[src/rtl/instr_fetch_unit.sv]
// Instruction fetch stage: holds the PC, issues one req/ack read per
// fetch enable, latches the returned word and flags timeouts/overruns.
module instr_fetch_unit #(
  parameter int                 ADDR_W   = 16,
  parameter int                 DATA_W   = 16,
  parameter logic [ADDR_W-1:0]  RESET_PC = '0,
  parameter int                 TIMEOUT  = 15
) (
  input  logic              I_clk,
  input  logic              I_reset,
  input  logic              I_enfetch,
  input  logic              I_pc_load,
  input  logic [ADDR_W-1:0] I_pc_target,
  output logic              O_imem_req,
  output logic [ADDR_W-1:0] O_imem_addr,
  input  logic              I_imem_ack,
  input  logic [DATA_W-1:0] I_imem_rdata,
  output logic [DATA_W-1:0] O_instr,
  output logic [ADDR_W-1:0] O_instr_pc,
  output logic              O_instr_valid,
  output logic              O_busy,
  output logic              O_fetch_err,
  output logic              O_overrun
);

  localparam int CW = $clog2(TIMEOUT + 1);

  typedef enum logic {
    S_IDLE,
    S_WAIT
  } state_e;

  state_e            state_q;
  logic [ADDR_W-1:0] pc_q, pc_d;
  logic [CW-1:0]     cnt_q;
  logic              req_q;
  logic [ADDR_W-1:0] addr_q;
  logic [DATA_W-1:0] instr_q;
  logic [ADDR_W-1:0] ipc_q;
  logic              valid_q;
  logic              busy_q;
  logic              err_q;
  logic              ovr_q;
  logic              expire;

  // Wait budget is spent when this edge would be the TIMEOUT-th without ack
  assign expire = (int'(cnt_q) + 1) >= TIMEOUT;

  // Next PC: a branch/jump load wins over the post-fetch increment
  always_comb begin
    pc_d = pc_q;
    if (I_pc_load) begin
      pc_d = I_pc_target;
    end else if (state_q == S_WAIT && I_imem_ack) begin
      pc_d = addr_q + 1'b1;
    end
  end

  // Fetch FSM with all outputs registered
  always_ff @(posedge I_clk or posedge I_reset) begin
    if (I_reset) begin
      state_q <= S_IDLE;
      pc_q    <= RESET_PC;
      cnt_q   <= '0;
      req_q   <= 1'b0;
      addr_q  <= RESET_PC;
      instr_q <= '0;
      ipc_q   <= '0;
      valid_q <= 1'b0;
      busy_q  <= 1'b0;
      err_q   <= 1'b0;
      ovr_q   <= 1'b0;
    end else begin
      pc_q <= pc_d;
      case (state_q)
        S_IDLE: begin
          if (I_enfetch) begin
            req_q   <= 1'b1;
            addr_q  <= pc_q;
            valid_q <= 1'b0;
            cnt_q   <= '0;
            busy_q  <= 1'b1;
            state_q <= S_WAIT;
          end
        end
        S_WAIT: begin
          if (I_enfetch) begin
            ovr_q <= 1'b1;
          end
          if (I_imem_ack) begin
            instr_q <= I_imem_rdata;
            ipc_q   <= addr_q;
            valid_q <= 1'b1;
            req_q   <= 1'b0;
            busy_q  <= 1'b0;
            state_q <= S_IDLE;
          end else if (expire) begin
            req_q   <= 1'b0;
            busy_q  <= 1'b0;
            err_q   <= 1'b1;
            cnt_q   <= '0;
            state_q <= S_IDLE;
          end else begin
            cnt_q <= cnt_q + 1'b1;
          end
        end
        default: state_q <= S_IDLE;
      endcase
    end
  end

  assign O_imem_req    = req_q;
  assign O_imem_addr   = addr_q;
  assign O_instr       = instr_q;
  assign O_instr_pc    = ipc_q;
  assign O_instr_valid = valid_q;
  assign O_busy        = busy_q;
  assign O_fetch_err   = err_q;
  assign O_overrun     = ovr_q;

endmodule

[config.mk]
export PLATFORM = ihp-sg13g2
export DESIGN_NAME = instr_fetch_unit
export DESIGN_NICKNAME = d
export VERILOG_FILES = /design/src/rtl/instr_fetch_unit.sv
export SDC_FILE = /design/constraint.sdc
export NUM_CORES = 1
export LEC_CHECK = 0
export ABC_AREA = 1
export BUFFER_PORTS_ARGS = -buffer_cell sg13g2_buf_2
export CORE_ASPECT_RATIO = 0.75
export CORE_MARGIN = 20
export CORE_UTILIZATION = 40
export CTS_BUF_LIST = sg13g2_buf_4 sg13g2_buf_8
export DETAILED_ROUTE_END_ITERATION = 10
export PLACE_DENSITY = 0.65
export SETUP_SLACK_MARGIN = 0.2
export SKIP_CTS_REPAIR_TIMING = 1
export SLEW_MARGIN = 20
export SYNTH_ARGS = -nofsm -noshare
export SYNTH_HDL_FRONTEND = slang
export SYNTH_SLANG_ARGS = --single-unit
[constraint.sdc]
create_clock -name I_clk -period 2 [get_ports I_clk]
set_input_delay 0.2 -clock I_clk [delete_from_list [all_inputs] [get_ports I_clk]]
set_output_delay 0.2 -clock I_clk [all_outputs]
set_load 0.01 [all_outputs]
==> metrics.cfg, run 1 <==
[sta]
finalCritPeriodShare_pct = 77.9
final_max_slew_viol_count = 0
skew_ns = 0.00428
fin_crit_ns = 1.56
rsz0062_at_grt = false
hold_viol = 0
max_freq_mhz = 642
slew_headroom_pct = 86.8
setup_violations = 0
fin_tns_setup_ns = 0
drv_fanout = 1
worst_slew_pin_slew_ns = 0.332

[worst_setup_path]
startpoint = O_imem_addr[3]
slowest_delay_ns = 0.19
crit_fanout = 5
reg2reg_from = O_imem_addr[3]
cp_slowest_cell = dfrbpq_1
rr_endpoint = pc_q[15]
critical_path_required_ns = 2.21
cp_common_cell = nor3_2
critPathLaunchType = flip-flop
arrival_ns = 1.77
rr_worst_depth = 12
path_cells = inv_1, nor3_2, nand4_1, buf_4, nor3_2, nand4_1, buf_2, nor3_2, nand2_2, nand2_1, nand3_1, nand2_1
ff2ff_setup_slack_ns = 0.44
cp-end-kind = flip-flop
critical_path_class = reg2reg

[drt]
vias = 2473
dr.first_iter.drc_count = 96
antenna_left = 0
drt_wl_total_um = 11500
viasPerCell = 5.82
drc = 0
first_pass_iters = 4
avgRoutedWirePerCell_um = 27.1

[min_path]
holdPathStages = 2
hold_end = O_instr[8]
min_path_type = in2reg
hold_start = I_imem_rdata[8]

[die]
core_area_um2 = 13400
start_util_pct = 41.7
die_area_um2 = 25000
taps = 0
num_io_pins = 90
die_w_um = 176
rows = 26
die_h_um = 142

[logic_synthesis]
synth_area_um2 = 5560
synth_seq_cells = 73
synthTopCellsByArea = dfrbpq_1 (64%), o21ai_1 (7.0%), nand2_1 (6.9%)
ys_types = 20
yosysMostFrequentCell = dfrbpq_1
yosysSeqAreaShare_pct = 64.3
avgSynthCellArea_um2 = 19.1
synth_flop_cell = dfrbpq_1
synth_top_area_share_pct = 64.3
synth.top_cells.by_count = dfrbpq_1 (73), nand2_1 (53), o21ai_1 (43)
synth_nets = 329
synthCells = 292
yosys_warnings = 1
yosys.area.top_type = dfrbpq_1

[placed_design]
dp_hpwl_um = 9050
gp_congestion = 0.525
port_buffers = 89

[layout]
syn2layout_area_growth_pct = 24.9
n_antenna_cell = 0
fin_util_pct = 52.0
regArea_um2 = 3580
multi_input_area_um2 = 1720
drive_gt1_share_pct = 26.8
fin_nets = 457
num-fill-cells = 770

[global_routing]
grt_pass1_wl_um = 17500
globalRouteOverflowTotal = 0
grt_pass1_vias = 2643
grt_max_degree = 17
grt_util_all_layers_pct = 6.39
antenna_found_initial = 0

[clock_network]
clk_pin_slew_ns = 0.03
clockBufferDepth = 2
clk_latency_ns = 0.33
root_buffer = buf_4
h-tree-depth = 4
cts_tree = built
numCtsBuffers = 17
cts_sinks = 73

[power_and_ir_drop]
p_sw_uw = 901
power.density_nw_per_um2 = 615
swShare_pct = 21.1
leakagePower_nw = 440
p_int_mw = 3.37
ir_drop_v = 0.0114
power_frac_comb_pct = 16.2
power_frac_seq_pct = 60.4
power_frac_clock_pct = 23.4

[status]
status = complete, but fails checks
violations = max-fanout violations

[job]
maxCapViolCount = 0

[routing by layer]
layer   track usage (%)  routed length, um  vias to the layer above
Metal3             11.1               5500                       41
Metal1                -                  -                     1306
Metal5                0                  0                        -
Metal4                0                166                        0
Metal2             15.0               5870                     1126
[worst max-delay path, delay by kind of cell, from the launching register on]
kind	cells	cell delay [ns]
AND/OR/NAND/NOR	9	0.93
flip-flops	1	0.19
buffers and inverters	3	0.32
[cell type report]
class,count,share of cell area (%)
clock buffer,17,5.64
sequential,73,51.5
multi-input combinational,176,24.7
clock inverter,7,0.548
timing repair buffer,123,15.3
inverter,29,2.30
[how the worst max path moves through the flow]
stage               end  cells past startpoint
2_1_floorplan    O_busy                      1
3_3_place_gp   pc_q[14]                     10
3_5_place_dp   pc_q[15]                     10
4_1_cts        pc_q[15]                     10
5_1_grt        pc_q[15]                     12
6_report       pc_q[15]                     12
[kinds of logic after synthesis]
family / synth area share [%]
buffers and inverters: 4.83
flip-flops: 64.3
multiplexers: 5.22
AND/OR/NAND/NOR: 12.5
AO/OA/AOI/OAI: 12.1
XOR/XNOR: 1.04
[state kept, by name, indices dropped and copies added (netlist names)]
register       flops
O_overrun          1
state_q            1
O_busy             1
O_instr           16
O_imem_addr       16
O_instr_valid      1
O_instr_pc        16
cnt_q              4
pc_q              16
O_fetch_err        1
[layout by cell type (no fill, tap or decap), types with 4 or more instances in the layout]
cell type / n
nand3_1: 10
dfrbpq_1: 73
mux2_1: 16
a21oi_1: 9
a22oi_1: 15
nor2_1: 9
buf_8: 16
buf_1: 32
xnor2_1: 4
nand2_1: 53
buf_2: 90
o21ai_1: 43
inv_1: 35
[power by group through the flow]
stage	clock, mW	sequential (mW)	combinational (mW)
3_3_place_gp	0	2.59	0.703
2_1_floorplan	0	2.63	0.307
4_1_cts	1.03	2.58	0.711
3_5_place_dp	0	2.60	0.704
6_report	1.00	2.58	0.692
5_1_grt	1.08	2.61	0.774
[per-stage QoR]
| step | setup WS [ns] | instance area [um^2] | hold slack [ns] | instances | power, mW |
|---|---|---|---|---|---|
| 6_report | 0.442 | 6950 | 0.0644 | 425 | 4.27 |
| 5_1_grt | 0.315 | 6950 | 0.0293 | 425 | 4.46 |
| 4_1_cts | 0.270 | 6920 | 0.0427 | 422 | 4.32 |
| 3_5_place_dp | 0.269 | 6490 | 0.277 | 398 | 3.30 |
| 3_3_place_gp | 0.365 | 6490 | 0.275 | 398 | 3.29 |
| 2_1_floorplan | 0.321 | 5560 | 0.264 | 292 | 2.93 |
Note: power is estimated with default switching activity, not from simulation.
==> run 2: changes to the inputs <==
--- a/config.mk
+++ b/config.mk
@@ -12,7 +12,7 @@
 export CORE_UTILIZATION = 40
 export CTS_BUF_LIST = sg13g2_buf_4 sg13g2_buf_8
 export DETAILED_ROUTE_END_ITERATION = 10
-export PLACE_DENSITY = 0.65
+export PLACE_DENSITY = 0.67
 export SETUP_SLACK_MARGIN = 0.2
 export SKIP_CTS_REPAIR_TIMING = 1
 export SLEW_MARGIN = 20
==> constraint.sdc (replaced) <==
create_clock -name I_clk -period 1.3 [get_ports I_clk]
set_input_delay 0.13 -clock I_clk [delete_from_list [all_inputs] [get_ports I_clk]]
set_output_delay 0.13 -clock I_clk [all_outputs]
set_load 0.01 [all_outputs]
==> metrics.cfg, run 2 (synthesis gave the netlist of run 1 again) <==
[status]
status = complete, but fails checks
violations = max-fanout violations, negative setup slack

[placed_design]
dp.cells = 415
dp_hpwl_um = 9270
pre_cts_ws_ns = 0.00330
gp_congestion = 0.536
port_buffers = 89

[drt]
dr.first_iter.drc_count = 113
drc = 0
drt_wl_total_um = 12200
vias = 2601
viasPerCell = 5.49
antenna_left = 0
avgRoutedWirePerCell_um = 25.6
first_pass_iters = 6

[worst_setup_path]
crit_fanout = 3
cp_common_cell = nor3_2
critical_path_required_ns = 1.51
cp-end-kind = flip-flop
slowest_delay_ns = 0.19
critical_path_class = reg2reg
critPathBufInv = 2
arrival_ns = 1.52
critical-path-top-delay-family = simple AND/OR/NAND/NOR gates
cp_slowest_cell = dfrbpq_2
critPathLaunchType = flip-flop
path_cells = nand2_2, nor3_2, nand4_1, buf_2, nor3_2, nand4_1, nor3_2, inv_1, nand2_1, nand3_1, nand2_1

[clock_network]
clk_latency_ns = 0.33
cts_tree = built
h-tree-depth = 4
numCtsBuffers = 17
clk_pin_slew_ns = 0.03
root_buffer = buf_4
clockBufferDepth = 2
cts_sinks = 73

[power_and_ir_drop]
leakagePower_nw = 412
ir_drop_v = 0.00786
finalPower_mw = 6.73
power.density_nw_per_um2 = 889

[sta]
fin_tns_setup_ns = -0.0219
fin_crit_ns = 1.31
setup_violations = 2
drv_fanout = 1
worst_slew_pin_slew_ns = 0.311
hold_viol = 0
fin_ws_ns = -0.0121
max_freq_mhz = 762
final_max_slew_viol_count = 0
timing.hold.ws_ns = 0.0112
slew_headroom_pct = 87.6
finalCritPeriodShare_pct = 101
rsz0062_at_grt = true
skew_ns = 0.00516

[layout]
regArea_um2 = 3580
layout.cells.non_filler = 474
layout_commonest_cell = buf_2
multi_input_area_um2 = 1730
fin_nets = 499
syn2layout_area_growth_pct = 36.0
drive_gt1_share_pct = 26.8
n_antenna_cell = 0
layout_common_cells = buf_2 (96), dfrbpq_1 (71), nand2_1 (52)
num-fill-cells = 737

[die]
taps = 0
core_area_um2 = 13400
die_area_um2 = 25000
rows = 26
start_util_pct = 41.7
die_w_um = 176
num_io_pins = 90
die_h_um = 142

[global_routing]
globalRouteOverflowTotal = 0
grt_util_all_layers_pct = 6.52
grt_pass1_vias = 2674
grt_pass1_wl_um = 17700
grt_max_degree = 17
antenna_found_initial = 0

[job]
maxCapViolCount = 0

[min_path]
min_path_type = in2reg

-- run 2: worst paths after layout --
kind                       cells past startpoint          end  slack [ns]           start
min                                            3      pc_q[6]        0.01  I_pc_target[6]
max in group asynchronous                      4      pc_q[0]        0.83         I_reset
max reg2reg                                   11     pc_q[14]       -0.01  O_imem_addr[1]
min reg2reg                                    1  O_fetch_err        0.28     O_fetch_err
min in group asynchronous                      2     cnt_q[3]        0.05         I_reset
max                                           11     pc_q[14]       -0.01  O_imem_addr[1]
-- run 2: cell type report --
class	count	share of cell area, %
clock inverter	14	1.01
inverter	29	2.16
timing repair buffer	165	21.6
clock buffer	17	5.18
sequential	73	47.3
multi-input combinational	176	22.8
-- run 2: routing by layer --
metal	GRT usage, %	wire [um]
Metal5	0	0
Metal2	15.7	6270
Metal4	0.0373	299
Metal3	11.0	5580
-- run 2: tightest hold or removal path, delay by kind of cell --
family | cells | cell delay, ns
AOI/OAI and AO/OA | 1 | 0.06
buffers and inverters | 1 | 0.06
and+or+nand+nor | 1 | 0.04
-- run 2: per-stage QoR --
| step | utilization [%] | area, um^2 |
|---|---|---|
| floorplan | - | 5570 |
| global placement | 49.8 | 6640 |
| detailed placement | 49.8 | 6640 |
| CTS | 53.3 | 7110 |
| global route | 56.7 | 7570 |
| finish | 56.7 | 7570 |
-- run 2: report_power, final --
part / internal [mW] / switching [mW]
sequential: 3.75 / 0.212
combinational: 0.562 / 0.609
clock: 0.959 / 0.631
